## config.mk

```make
export PLATFORM = asap7
export DESIGN_NAME = uart_word_rx_flat
export DESIGN_NICKNAME = d
export VERILOG_FILES = /design/src/rtl/uart_word_rx_if.sv /design/src/rtl/uart_word_rx.sv /design/src/flat_wrapper.sv
export SDC_FILE = /design/constraint.sdc
export NUM_CORES = 1
export LEC_CHECK = 0
export ABC_AREA = 1
export BUFFER_PORTS_ARGS = -buffer_cell BUFx4_ASAP7_75t_R
export CORE_UTILIZATION = 39
export CORNER = BC
export DETAILED_ROUTE_END_ITERATION = 6
export MAX_ROUTING_LAYER = M5
export SLEW_MARGIN = 10
export SYNTH_ARGS = -nofsm -noshare
export SYNTH_HDL_FRONTEND = slang
export SYNTH_SLANG_ARGS = --single-unit
```

## constraint.sdc

```tcl
# times in ps, capacitances in fF
create_clock -name CLK -period 760 [get_ports CLK]
set_input_delay 76 -clock CLK [delete_from_list [all_inputs] [get_ports CLK]]
set_output_delay 76 -clock CLK [all_outputs]
set_load 2 [all_outputs]
```

## src/rtl/uart_word_rx_if.sv

```systemverilog
// Word handoff between the UART receiver and its downstream consumer.
// The receiver is the master: it presents word_data/word_valid and the
// consumer answers with word_ready.
interface uart_word_rx_if;
    logic [31:0] word_data;
    logic        word_valid;
    logic        word_ready;

    modport master (output word_data, output word_valid, input word_ready);
    modport slave  (input word_data, input word_valid, output word_ready);
endinterface

```

## src/rtl/uart_word_rx.sv

```systemverilog
// 8N1 UART receiver that packs four LSB-first bytes, little-endian, into a
// 32-bit word and hands it downstream over a valid/ready interface.
//
// state   | meaning
// --------+----------------------------------------------------------
// S_IDLE  | line idle, waiting for a falling edge (start bit)
// S_START | waiting to mid-bit of the start bit to confirm it
// S_DATA  | sampling the eight data bits at mid-bit
// S_STOP  | sampling the stop bit; high delivers the byte
// S_BREAK | stop bit was low; wait for the line to return high
module uart_word_rx #(
    parameter int SERIAL_WCNT = 50,
    parameter int TIMEOUT_CYC = 500000
) (
    input  logic           CLK,
    input  logic           RST,
    input  logic           rxd,
    uart_word_rx_if.master bus,
    output logic           err_frame,
    output logic           err_overrun,
    output logic           err_timeout,
    output logic [31:0]    word_count
);
    localparam int TW = $clog2(SERIAL_WCNT);
    localparam int IW = $clog2(TIMEOUT_CYC);
    localparam logic [TW-1:0] HALF_LOAD = TW'(SERIAL_WCNT / 2 - 1);
    localparam logic [TW-1:0] BIT_LOAD  = TW'(SERIAL_WCNT - 1);
    localparam logic [IW-1:0] IDLE_LOAD = IW'(TIMEOUT_CYC - 1);

    typedef enum logic [2:0] {S_IDLE, S_START, S_DATA, S_STOP, S_BREAK} state_t;

    state_t        state, state_next;
    logic          rxd_m, rxd_s;
    logic [TW-1:0] timer, timer_val;
    logic          timer_load;
    logic [2:0]    bit_idx;
    logic [7:0]    shreg;
    logic          sample_data, byte_stb, frame_err;
    logic [1:0]    byte_idx;
    logic [23:0]   lanes;
    logic [IW-1:0] idle_timer;
    logic          timeout_hit, complete, accept;

    // Two-flop synchronizer; resets to the idle line level.
    always_ff @(posedge CLK or posedge RST) begin
        if (RST) begin
            rxd_m <= 1'b1;
            rxd_s <= 1'b1;
        end else begin
            rxd_m <= rxd;
            rxd_s <= rxd_m;
        end
    end

    // Bit FSM state register.
    always_ff @(posedge CLK or posedge RST) begin
        if (RST) state <= S_IDLE;
        else     state <= state_next;
    end

    // Bit FSM next state and per-cycle strobes.
    always_comb begin
        state_next  = state;
        timer_load  = 1'b0;
        timer_val   = BIT_LOAD;
        sample_data = 1'b0;
        byte_stb    = 1'b0;
        frame_err   = 1'b0;
        case (state)
            S_IDLE: if (!rxd_s) begin
                state_next = S_START;
                timer_load = 1'b1;
                timer_val  = HALF_LOAD;
            end
            S_START: if (timer == '0) begin
                if (rxd_s) begin
                    state_next = S_IDLE;
                end else begin
                    state_next = S_DATA;
                    timer_load = 1'b1;
                end
            end
            S_DATA: if (timer == '0) begin
                sample_data = 1'b1;
                timer_load  = 1'b1;
                if (bit_idx == 3'd7) state_next = S_STOP;
            end
            S_STOP: if (timer == '0) begin
                if (rxd_s) begin
                    byte_stb   = 1'b1;
                    state_next = S_IDLE;
                end else begin
                    frame_err  = 1'b1;
                    state_next = S_BREAK;
                end
            end
            S_BREAK: if (rxd_s) state_next = S_IDLE;
            default: state_next = S_IDLE;
        endcase
    end

    // Bit timer, bit index and data shift register.
    always_ff @(posedge CLK or posedge RST) begin
        if (RST) begin
            timer   <= '0;
            bit_idx <= 3'd0;
            shreg   <= 8'h00;
        end else begin
            if (timer_load)        timer <= timer_val;
            else if (timer != '0)  timer <= timer - TW'(1);
            if (state == S_START)  bit_idx <= 3'd0;
            else if (sample_data)  bit_idx <= bit_idx + 3'd1;
            if (sample_data)       shreg[bit_idx] <= rxd_s;
        end
    end

    // Byte strobe takes priority over the timeout, so a fresh byte is never lost.
    assign timeout_hit = !byte_stb && (byte_idx != 2'd0) && (state == S_IDLE) && (idle_timer == '0);
    assign complete    = byte_stb && (byte_idx == 2'd3);
    assign accept      = bus.word_valid && bus.word_ready;

    // Byte lanes, byte index and idle timeout down-counter.
    always_ff @(posedge CLK or posedge RST) begin
        if (RST) begin
            lanes       <= '0;
            byte_idx    <= 2'd0;
            idle_timer  <= IDLE_LOAD;
            err_timeout <= 1'b0;
        end else begin
            err_timeout <= timeout_hit;
            if (byte_stb) begin
                case (byte_idx)
                    2'd0:    lanes[7:0]   <= shreg;
                    2'd1:    lanes[15:8]  <= shreg;
                    2'd2:    lanes[23:16] <= shreg;
                    default: ;
                endcase
                byte_idx <= byte_idx + 2'd1;
            end else if (timeout_hit) begin
                byte_idx <= 2'd0;
            end
            if (byte_stb || byte_idx == 2'd0 || timeout_hit) idle_timer <= IDLE_LOAD;
            else if (state == S_IDLE)                        idle_timer <= idle_timer - IW'(1);
        end
    end

    // Holding register, handshake, accepted-word counter and error pulses.
    always_ff @(posedge CLK or posedge RST) begin
        if (RST) begin
            bus.word_data  <= '0;
            bus.word_valid <= 1'b0;
            word_count     <= '0;
            err_overrun    <= 1'b0;
            err_frame      <= 1'b0;
        end else begin
            err_frame   <= frame_err;
            err_overrun <= complete && bus.word_valid && !bus.word_ready;
            if (complete && (!bus.word_valid || accept)) begin
                bus.word_data  <= {shreg, lanes};
                bus.word_valid <= 1'b1;
            end else if (accept) begin
                bus.word_valid <= 1'b0;
            end
            if (accept) word_count <= word_count + 32'd1;
        end
    end
endmodule
```

## src/flat_wrapper.sv

```systemverilog
// flat-port wrapper written by rule: the top's interface ports become plain ports
module uart_word_rx_flat 
#(
    parameter int SERIAL_WCNT = 50,
    parameter int TIMEOUT_CYC = 500000
)
  (CLK, RST, rxd, err_frame, err_overrun, err_timeout, word_count, bus_word_data, bus_word_valid, bus_word_ready);
  uart_word_rx_if bus_i ();
  input  logic CLK;
  input  logic RST;
  input  logic rxd;
  output logic err_frame;
  output logic err_overrun;
  output logic err_timeout;
  output logic [31:0] word_count;
  output wire logic [$bits(bus_i.word_data)-1:0] bus_word_data;
  output wire logic [$bits(bus_i.word_valid)-1:0] bus_word_valid;
  input wire logic [$bits(bus_i.word_ready)-1:0] bus_word_ready;
  assign bus_word_data = bus_i.word_data;
  assign bus_word_valid = bus_i.word_valid;
  assign bus_i.word_ready = bus_word_ready;
  uart_word_rx #(.SERIAL_WCNT(SERIAL_WCNT), .TIMEOUT_CYC(TIMEOUT_CYC)) u_core (.CLK(CLK), .RST(RST), .rxd(rxd), .bus(bus_i), .err_frame(err_frame), .err_overrun(err_overrun), .err_timeout(err_timeout), .word_count(word_count));
endmodule
```

; ---- Word level (Yosys, flattened, before mapping)
; Index checks and enable logic that the tools add are counted.
[op_classes]
addsub = 5
multipliers = 0
div = 0
n_lt_le_gt_ge = 2
eq_ne = 14
n_shift = 0
mux = 33
n_bitwise = 0
reduce_logical = 30
[op_table]
columns = op, n
row1 = $mux W19, 2
row2 = $add A32 B1 Y32 const B, 1
row3 = $mux W3, 9
row4 = $mux W6, 4
row5 = $logic_not A19 Y1, 1
row6 = $sub A19 B1 Y19 const B, 1
row7 = $pmux W3 S5, 1
row8 = $reduce_bool A2 Y1, 6
row9 = $mux W1, 11
row10 = $ne A2 B1 Y1 const B, 5
row11 = $logic_and A1 B1 Y1, 9
row12 = $bwmux W8, 1
row13 = $eq A3 B2 Y1 const B, 2
row14 = $eq A3 B3 Y1 const B, 2
row15 = $logic_not A6 Y1, 1
row16 = $mux W2, 3
row17 = $reduce_and A2 Y1, 3
row18 = $reduce_and A6 Y1, 1
row19 = $reduce_bool A6 Y1, 1
row20 = $sub A6 B1 Y6 const B, 1
row21 = $eq A2 B2 Y1 const B, 2
row22 = $lt A3 B4 Y1 const B, 1
row23 = $add A3 B1 Y3 const B, 1
row24 = $demux W1 S3, 1
row25 = other kinds (10), 14
[word_totals]
register_bits = 135
latch_bits = 0
ram_bits = 0
romBits = 0
input_bits = 4
out_inout_bits = 68
wordCells = 101
memories = 0

; ---- Depth between registers and ports, before layout
; Gate-level depths: netlist of the first run.
[logic_depth]
depth_word = 9
ltp_mapped = 10
mapped_depth_nobuf = 9

; ---- Worst setup path after synthesis of the first run
; OpenSTA, ideal clock, no wires.
[synth_timing]
kind = input-to-reg
from = in bus_word_ready
to = reg u_core.word_count[5]
setup_time_ps = 14.7
t_arrival_ps = 208.1
t_required_ps = 745.3
slack_ps = 537.2
path_stages = 9
n_path_buf = 1
cell_sequence = INVx1 > NOR2x1 > BUFx2 > NAND2x1 > NOR2x1 > NAND2x1 > NOR2x1 > NAND2x1 > XOR2x2
[synth_between]
elab_chain_cells = 1
[synth_rtl]
columns = item, line
row1 = from (decl), flat_wrapper.sv:18  ; input wire logic [$bits(bus_i.word_ready)-1:0] bus_word_ready;
row2 = $logic_and A1 B1 Y1, uart_word_rx.sv:120  ; assign accept = bus.word_valid && bus.word_ready;
row3 = to (signal assigned), uart_word_rx.sv:164  ; if (accept) word_count <= word_count + 32'd1;
row4 = to (decl), uart_word_rx.sv:22  ; output logic [31:0] word_count
; No other way between the ends.
; A chain may end at the register's enable or synchronous reset.

; ---- Worst setup path after layout of the first run
[layout_timing]
from = reg u_core.rxd_s
to = reg, netlist name u_core.bus.word_data[3]
[layout_between]
elab_chain_cells = 5
[layout_rtl]
columns = item, line
row1 = from (decl), uart_word_rx.sv:33  ; logic rxd_m, rxd_s;
row2 = from (signal assigned), uart_word_rx.sv:51  ; rxd_s <= rxd_m;
row3 = $mux W1, uart_word_rx.sv:89  ; if (rxd_s) begin
row4 = $mux W1, uart_word_rx.sv:88  ; S_STOP: if (timer == '0) begin
row5 = $mux W1, uart_word_rx.sv:69  ; case (state)
row6 = $logic_and A1 B1 Y1, uart_word_rx.sv:119  ; assign complete = byte_stb && (byte_idx == 2'd3);
row7 = $logic_and A1 B1 Y1, uart_word_rx.sv:158  ; if (complete && (!bus.word_valid || accept)) begin
; No other way between the ends.

==> impl_results.md, run 1 <==
- Core area: ~260 sq um
- Unrepaired setup endpoints after global routing: false
- Setup ws final: roughly 380 ps
- Cell Rows: 60
- Share of the synthesized area in the top cell type: 0.492
- Status: finished clean
- Routed Antenna Nets: 0
- Hold Worst Slack: ~17 ps
- CP Buf/Inv Count: 2
- Setup Fix Bufs, Post-CTS: 0
- Dpl ws: 392 ps
- Synth area leader: DFFASRHQNx1
- Crit share post-route: 0.503
- Syn Std Cell Area: 104 sq um
- Global route overflow: 0
- Cells after DPL: just under 1,000
- CP Depth: 7
- Worst clock skew: about 4.4 ps
- Worst Path Arrival: between 400 and 500 ps
- Async S/R FF share, synth: 1.00
- Largest cells by area after synthesis: DFFASRHQNx1 49%, OAI21x1 6.6%, NAND2x1 5.5%
- Worst-path cell chain: INVx2 > AND4x1 > NAND2x2 > OR4x2 > BUFx3 > NAND2x2 > OAI21x1
- H-tree levels: 4
- Post-route cell area: approximately 120 sq um
- Multi-input logic area: about 46 sq um
- Max incr delay on CP: ~85 ps
- Flops & latches, synth: about 140
- Min-delay worst type: input pin to register
- Finished Layout Cells: about 1,000
- Clock Latency Late Sink: between 60 and 70 ps
- Post-synth top flop: DFFASRHQNx1
- # diodes: 0
- Final HPWL from detailed placement: approximately 1200 um
- Post_cts resized: 0
- WP data required: slightly above 800 ps
- Worst Path Max Fanout: 33
- Max_slew headroom: 0.176
- Root Driver: BUFx4
- Crit path kind: register to register
- CP Launch Type: register
- DP Area: ~120 sq um
- DRC errors left: 0
- Hold Path Depth: 1
- DR iter-0 viols: between 100 and 150
- Static leakage: between 60 and 70 nW
- Port bufs: 71
- Synth cell types: 30
- CP max-delay cell: OR4x2
- Syn Area/Cell: approximately 0.15 sq um
- Num CTS Buffers: 17
- Via density: between 6 and 7
- Share of layout cells above drive strength 1: 0.239
- Most frequent cell on the critical path: NAND2x2
- Pre-Repair DR Iteration Count: 3
- Final setup violation count: 0
- Crit path capture type: register
- Max VDD drop: between 2 and 2.5 mV
- FMAX: around 2600 MHz
- Top Ports: 72
- Yosys warns: 1
- DIE AREA: 336 sq um
- Reg2Reg Depth: 7
- Sequential-to-total area share from yosys stat: 0.492
- Gpl congestion: 0.576
- Final Hold Fails: 0
- Fin util: 0.469
- Largest net degree at the start of global routing: between 70 and 80
- Register area: 51.2 sq um
- P&R area growth vs syn: 19.1%
- Via count: 6,147
- Die W: about 18 um
- Routed wire length: 1660 um
- Clock transition at path regs: ~12 ps
- Actual slew at the worst max-slew pin: 264 ps
- Fin crit period: 382 ps
- Starting density of the core: 0.394
- Setup TNS: 0 ps
- Number of nets in the layout: a little under 900
- Top delay family on crit path: simple AND/OR/NAND/NOR gates
- Final Power: about 0.69 mW
- Mapped Cells: a little under 700
- Vias in the first global route: 5,515
- CTS sink cnt: between 100 and 150
- Number of fill cells: between 1,000 and 1,500
- Max-slew violation total from the final report: 0
- PD cells: 5600 nW/um^2
- CTS Hold Buffers Added: 0
- First-pass GRT wire length: between 2000 and 3000 um
- CTS tree: done
- Die height: 18.3 um
- Routed len/inst: approximately 1.6 um
- Total Routing Usage GR: 0.0808
- Max Cap Violations: 0
- Clock Tree Buf Depth: 2
[cell usage after synthesis, types with 4 or more instances]
| cell type | number |
|---|---|
| AND2x2 | 14 |
| AND3x1 | 48 |
| AND4x1 | 4 |
| AO21x1 | 21 |
| AOI21x1 | 35 |
| BUFx2 | 5 |
| BUFx3 | 10 |
| DFFASRHQNx1 | 135 |
| INVx1 | 102 |
| INVx2 | 4 |
| NAND2x1 | 66 |
| NAND2x2 | 35 |
| NAND3x1 | 8 |
| NOR2x1 | 58 |
| NOR2x2 | 4 |
| NOR3x1 | 7 |
| OA21x2 | 8 |
| OAI21x1 | 59 |
| OR4x1 | 6 |
| XOR2x2 | 36 |
[layout make-up]
| class | instances | share of cell area |
|---|---|---|
| Clock buffer | 18 | 0.0291 |
| Clock inverter | 14 | 0.0142 |
| Inverter | 108 | 0.0394 |
| Multi-Input combinational cell | 417 | 0.369 |
| Sequential cell | 135 | 0.413 |
| Tap cell | 120 | 0.0282 |
| Tie cell | 135 | 0.0476 |
| Timing Repair Buffer | 73 | 0.0599 |
[logic make-up after synthesis]
kind of cell / count (synthesis) / share of synthesized area
AND/OR/NAND/NOR: 255 / 0.248
buffers and inverters: 128 / 0.0689
XOR/XNOR: 38 / 0.0586
AO/OA/AOI/OAI: 124 / 0.132
other: 1 / 0.000420
flip-flops: 135 / 0.492
[path summary, 6_finish.rpt]
check | startpoint | endpoint | slack (ps)
worst max-delay path | u_core.rxd_s$_DFF_PP1_ | u_core.bus.word_data[3]$_DFFE_PP0P_ | 378
min in group asynchronous | RST | u_core.idle_timer[12]$_DFFE_PP0P_ | 40
worst max register to register | u_core.rxd_s$_DFF_PP1_ | u_core.bus.word_data[3]$_DFFE_PP0P_ | 378
worst min register to register | u_core.rxd_m$_DFF_PP1_ | u_core.rxd_s$_DFF_PP1_ | 32
max in group asynchronous | RST | u_core.bus.word_data[15]$_DFFE_PP0P_ | 608
worst min-delay path | rxd | u_core.rxd_m$_DFF_PP1_ | 17
[per-layer routing]
layer | GRT usage | routed length, um | up-vias
M7 | - | 0 | -
M2 | 0.152 | 726 | 3487
M1 | - | - | 2415
M3 | 0.117 | 810 | 184
M6 | - | 0 | 0
M5 | 0.0183 | 44 | 0
M4 | 0.0198 | 82 | 61
[registers in the layout (all words and copies together), names as in the netlist]
register / cells
u_core.bus.word_data: 32
u_core.word_count: 32
u_core.lanes: 24
u_core.idle_timer: 19
u_core.shreg: 8
u_core.timer: 6
u_core.bit_idx: 3
u_core.state: 3
u_core.byte_idx: 2
u_core.bus.word_valid: 1
u_core.err_frame: 1
u_core.err_overrun: 1
u_core.err_timeout: 1
u_core.rxd_m: 1
u_core.rxd_s: 1
[report_power, final]
group	total (mW)	switching [mW]	internal, mW
combinational	0.162	0.0959	0.0660
sequential	0.261	0.0310	0.230
clock	0.271	0.125	0.146
total	0.694	0.252	0.442
[cells in the final DEF (no fill, tap or decap)]
master,n
DFFASRHQNx1,135
INVx5,7
OR4x1,5
OR3x1,2
BUFx4,72
XNOR2x2,2
OR4x2,1
AND5x1,1
AOI21x1,35
NAND2x2,35
BUFx3,2
OR2x2,2
OA211x2,1
INVx4,2
CKINVDCx6p67,1
NAND3x1,8
OAI21x1,59
INVx3,6
INVx2,4
INVx1,101
BUFx10,16
AND4x1,4
NOR2x1,58
NAND2x1,66
AND2x2,14
NOR3x1,7
AO21x1,21
CKINVDCx5p33,1
OA21x2,8
AND3x1,48
XOR2x2,36
BUFx12,1
NOR2x2,4
TIEHIx1,135
Note: power is estimated with default switching activity, not from simulation.
==> run 2: changes to the inputs <==
==> constraint.sdc (replaced) <==
# times in ps, capacitances in fF
create_clock -name CLK -period 360 [get_ports CLK]
set_input_delay 36 -clock CLK [delete_from_list [all_inputs] [get_ports CLK]]
set_output_delay 36 -clock CLK [all_outputs]
set_load 2 [all_outputs]
==> run 2 against run 1 <==
Sequential share of layout area fell by 0.23 points; register-to-register slack got worse by 300 ps; design area rose by 0.55%; global-route usage rose by 0.18 points; final cell count rose by 0.98%; die area did not move; critical endpoint is now u_core.bus.word_data[27]$_DFFE_PP0P_; via count rose by 0.42%; largest cell class unchanged.
==> impl_results.md, run 2 (synthesis gave the netlist of run 1 again) <==
- Via count: just over 6,000
- Actual slew at the worst max-slew pin: between 150 and 200 ps
- FMAX: ~3600 MHz
- Final Hold Fails: 0
- Min-delay worst type: input pin to register
- Multi-input logic area: approximately 46 sq um
- Worst Path Arrival: approximately 340 ps
- P&R area growth vs syn: 19.8%
- Comb pwr share: 0.235
- H-tree levels: 4
- Share of layout cells above drive strength 1: 0.247
- Final HPWL from detailed placement: 1260 um
- Routed wire length: 1690 um
- Register area: approximately 51 sq um
- Worst Path Max Fanout: 19
- Clock transition at path regs: ~12 ps
- Max_slew headroom: 0.415
- Clock power frac: 0.389
- Worst-path cell chain: INVx2 > AND4x1 > NAND2x2 > OR4x2 > BUFx6f > NAND2x1 > OAI21x1
- First-pass GRT wire length: ~2800 um
- Global route overflow: 0
- CTS tree: done
- Max VDD drop: approximately 4.8 mV
- Setup TNS: 0 ps
- Routed len/inst: approximately 1.6 um
- WP data required: around 420 ps
- Crit path capture type: register
- Max incr delay on CP: slightly above 70 ps
- Vias in the first global route: between 5,000 and 6,000
- Post-route cell area: 125 sq um
- Crit share post-route: 0.777
- Final setup violation count: 0
- CP Launch Type: register
- DR iter-0 viols: approximately 140
- Crit path kind: register to register
- Post_cts resized: 0
- Gpl congestion: between 0.5 and 0.6
- DP Area: 119 sq um
- Root Driver: BUFx4
- DRC errors left: 0
- Top Registers: u_core.bus.word_data: 32 flops, u_core.word_count: 32 flops, u_core.lanes: 24 flops
- Top Ports: a little over 70
- Port bufs: 71
- Worst clock skew: a little over 6 ps
- Die height: around 18 um
- # diodes: 0
- Internal: ~0.94 mW
- Cell Rows: 60
- Unrepaired setup endpoints after global routing: false
- Seq pwr share: 0.376
- Max-slew violation total from the final report: 0
- Total Routing Usage GR: 0.0826
- CP max-delay cell: DFFASRHQNx1
- Via density: 5.99
- Status: finished clean
- Number of fill cells: between 1,000 and 1,500
- Clock Tree Buf Depth: 2
- Number of nets in the layout: between 900 and 1,000
- DIE AREA: ~340 sq um
- Core area: about 260 sq um
- Routed Antenna Nets: 0
- Pre-Repair DR Iteration Count: 4
- Starting density of the core: 0.394
- Clock Latency Late Sink: ~64 ps
- Max Cap Violations: 0
- Die W: roughly 18 um
- Num CTS Buffers: 17
- Most frequent cells in the layout: 135 x DFFASRHQNx1, 135 x TIEHIx1, 101 x INVx1
- Sw frac: 0.356
- Sw Pwr: roughly 0.52 mW
- Static leakage: 63.3 nW
- CTS sink cnt: about 140
- Fin crit period: 280 ps
- PD cells: 11,700 nW/um^2
- Largest net degree at the start of global routing: 68
## run 2: cell count changes in the layout (fill, tap and decap cells not counted)
cell,previous run,this run
BUFx2,0,3
BUFx3,2,4
BUFx6f,0,5
BUFx8,0,1
CKINVDCx5p33,1,0
CKINVDCx6p67,1,0
INVx3,6,5
INVx4,2,7
INVx5,7,4
## run 2: area by class of cell
class                           count  share of cell area
Sequential cell                   135               0.411
Tie cell                          135              0.0474
Timing Repair Buffer               83              0.0686
Inverter                          108              0.0392
Multi-Input combinational cell    417               0.367
Tap cell                          120              0.0281
Clock inverter                     13             0.00924
Clock buffer                       19              0.0303
## run 2: power by group through the flow
stage	clock [mW]	combinational [mW]	sequential, mW
final	0.568	0.344	0.549
after global routing	0.593	0.364	0.553
after CTS	0.576	0.347	0.550
after detailed placement	0	0.346	0.559
after global placement	0	0.345	0.559
after floorplan	0	0.320	0.543
## run 2: worst max-delay path, delay by kind of cell, from the launching register on
| kind | cells | cell delay [ps] |
|---|---|---|
| simple gates | 4 | 122 |
| flops | 1 | 72 |
| buf+inv | 2 | 56 |
| compound gates | 1 | 9 |
## run 2: worst paths after layout
| check | startpoint | to | slack [ps] | depth (start not counted) |
|---|---|---|---|---|
| worst min-delay path | bus_word_ready | u_core.err_overrun$_DFF_PP0_ | 3 | 3 |
| min in group asynchronous | RST | u_core.word_count[7]$_DFFE_PP0P_ | 10 | 2 |
| worst min register to register | u_core.rxd_m$_DFF_PP1_ | u_core.rxd_s$_DFF_PP1_ | 32 | 1 |
| worst max-delay path | u_core.rxd_s$_DFF_PP1_ | u_core.bus.word_data[27]$_DFFE_PP0P_ | 80 | 7 |
| max in group asynchronous | RST | u_core.err_overrun$_DFF_PP0_ | 256 | 3 |
| worst max register to register | u_core.rxd_s$_DFF_PP1_ | u_core.bus.word_data[27]$_DFFE_PP0P_ | 80 | 7 |
## run 2: per-layer routing
layer,global-route usage,vias to the layer above,wire (um)
M4,0.0191,59,84
M6,-,0,0
M7,-,-,0
M2,0.155,3474,745
M1,-,2435,-
M5,0.0167,0,40
M3,0.122,205,822
## run 2: repair_timing
action                                  in CTS  in global routing
endpoints found under the setup margin       0                  0
setup buffers                                0                  0
hold buffers                                 3                  0
endpoints found under the hold margin        1                  0
## run 2: stage by stage
| step | std cells | power, mW | hold WS, ps | worst slack, ps | utilization |
|---|---|---|---|---|---|
| 3_5_place_dp | 995 | 0.905 | 31.4 | 86.9 | 0.452 |
| 5_1_grt | 1030 | 1.51 | 0.189 | 71.6 | 0.472 |
| 3_3_place_gp | 995 | 0.904 | 31.3 | 88.5 | 0.452 |
| 2_1_floorplan | 815 | 0.862 | 26.0 | 139 | - |
| 6_report | 1030 | 1.46 | 2.90 | 80.2 | 0.472 |
| 4_1_cts | 1030 | 1.47 | 0.713 | 82.9 | 0.472 |
==> run 3: changes to the inputs <==
==> constraint.sdc (replaced) <==
# times in ps, capacitances in fF
create_clock -name CLK -period 290 [get_ports CLK]
set_input_delay 29 -clock CLK [delete_from_list [all_inputs] [get_ports CLK]]
set_output_delay 29 -clock CLK [all_outputs]
set_load 2 [all_outputs]
==> run 3 against run 2 <==
Via count up 0.83%; sequential power is 24% higher; non-clock buffer count rose by 6; design area up 0.55%; hold slack improved by 3.2 ps; clock skew shrank 2.1 ps; sequential share of layout area shrank 0.22 points.
==> impl_results.md, run 3 (synthesis gave the netlist of run 1 again) <==
- Status: finished clean
- Top Ports: 72
- Most frequent cells in the layout: 135 x DFFASRHQNx1, 135 x TIEHIx1, 101 x INVx1
- Min-delay worst type: input pin to register
- Final HPWL from detailed placement: ~1300 um
- H-tree levels: 4
- Root Driver: BUFx4
- Cells after DPL: 998
- Global route overflow: 0
- DR iter-0 viols: between 100 and 150
- Pre-Repair DR Iteration Count: 3
- Number of nets in the layout: a little over 900
- Routed Antenna Nets: 0
- Total Routing Usage GR: 0.0832
- Setup Fix Bufs, Post-CTS: 0
- Largest net degree at the start of global routing: 47
- Vias in the first global route: 5,836
- Fin crit period: approximately 250 ps
- Port bufs: 71
- Max VDD drop: 5.22 mV
- DIE AREA: 336 sq um
- CTS sink cnt: 135
- PD cells: 14,700 nW/um^2
- Num CTS Buffers: 17
- Max-slew violation total from the final report: 0
- Routed len/inst: about 1.6 um
- Clock Latency Late Sink: about 62 ps
- Finished Layout Cells: just over 1,000
- Share of layout cells above drive strength 1: 0.252
- Crit path capture type: register
- Worst Path Arrival: between 200 and 300 ps
- Unrepaired setup endpoints after global routing: false
- Number of fill cells: 1,359
- Core area: 264 sq um
- Crit share post-route: 0.845
- Die W: roughly 18 um
- First-pass GRT wire length: roughly 2900 um
- P&R area growth vs syn: 20.4%
- CTS tree: done
- DRC errors left: 0
- Static leakage: ~64 nW
- # diodes: 0
- Via count: slightly above 6,000
- Cell Rows: 60
- Internal reg-to-reg setup slack: 45 ps
- Gpl congestion: 0.565
- Final setup violation count: 0
- Worst clock skew: between 4 and 5 ps
- Worst Path Max Fanout: 30
- Setup TNS: 0 ps
- WP data required: roughly 340 ps
- Clock Tree Buf Depth: 2
- Top Registers: u_core.bus.word_data: 32 flops, u_core.word_count: 32 flops, u_core.lanes: 24 flops
- Die height: roughly 18 um
- Via density: 6.01
- Crit path kind: register to register
- Routed wire length: between 1500 and 2000 um
- Max Cap Violations: 0
- Clock transition at path regs: between 10 and 15 ps
- Actual slew at the worst max-slew pin: about 130 ps
- CP Launch Type: register
- FMAX: between 4000 and 5000 MHz
- Starting density of the core: 0.394
- Max_slew headroom: 0.589
- Final Hold Fails: 0
[run 3: cell count changes in the layout (fill, tap and decap cells not counted), sizes merged]
cell and delta:
INV -4, BUF +10
[run 3: power breakdown]
part	switching (mW)	leakage [nW]	internal, mW	total [mW]
Clock	0.295	4.72	0.439	0.734
Sequential	0.0814	15.0	0.601	0.683
Combinational	0.250	44.0	0.179	0.429
[run 3: final timing paths]
| path | startpoint | end | cells after the start |
|---|---|---|---|
| max | u_core.timer[0]$_DFFE_PP0P_ | u_core.bus.word_data[17]$_DFFE_PP0P_ | 9 |
| max in group asynchronous | RST | u_core.shreg[4]$_DFFE_PP0P_ | 5 |
| max reg2reg | u_core.timer[0]$_DFFE_PP0P_ | u_core.bus.word_data[17]$_DFFE_PP0P_ | 9 |
| min reg2reg | u_core.rxd_m$_DFF_PP1_ | u_core.rxd_s$_DFF_PP1_ | 1 |
| min in group asynchronous | RST | u_core.word_count[7]$_DFFE_PP0P_ | 4 |
| min | rxd | u_core.rxd_m$_DFF_PP1_ | 4 |
[run 3: critical path, stage by stage (launching register included)]
cell	delay, ps
DFFASRHQNx1	56
NAND2x2	12
NOR2x2	13
NAND2x2	16
INVx3	15
NAND2x2	11
OR4x2	35
BUFx6f	26
NAND2x2	19
OAI21x1	10
[run 3: layout make-up]
| class | count | area, sq um | area share |
|---|---|---|---|
| clock buffers | 23 | 4.43 | 0.0354 |
| inverters | 108 | 4.88 | 0.0390 |
| clock inverters | 9 | 0.758 | 0.00605 |
| repair buffers | 89 | 8.97 | 0.0716 |
| multi-input cells | 417 | 45.7 | 0.365 |
| tie cells | 135 | 5.90 | 0.0471 |
| flip-flops and latches | 135 | 51.2 | 0.408 |
| well taps | 120 | 3.50 | 0.0279 |
[run 3: what timing repair did]
item                                    CTS  global route
hold buffers                              5             1
endpoints found under the setup margin    0             0
gates resized for setup                   0             0
hold endpoints to repair                 40             2
[run 3: routing by layer]
| metal | vias to the layer above | global-route usage | wire [um] |
|---|---|---|---|
| M6 | 0 | - | 0 |
| M5 | 0 | 0.0205 | 47 |
| M2 | 3520 | 0.154 | 723 |
| M3 | 192 | 0.124 | 832 |
| M7 | - | - | 0 |
| M1 | 2447 | - | - |
| M4 | 65 | 0.0159 | 79 |
[run 3: per-stage QoR]
step	power [mW]	worst slack, ps	area, sq um	utilization	hold WS (ps)
floorplan	1.07	72.7	110	-	19.0
global placement	1.12	53.8	120	0.453	31.2
detailed placement	1.12	50.5	120	0.453	31.5
CTS	1.86	45.9	125	0.474	1.19
global route	1.91	34.9	125	0.474	3.55
finish	1.85	45.0	125	0.474	6.15
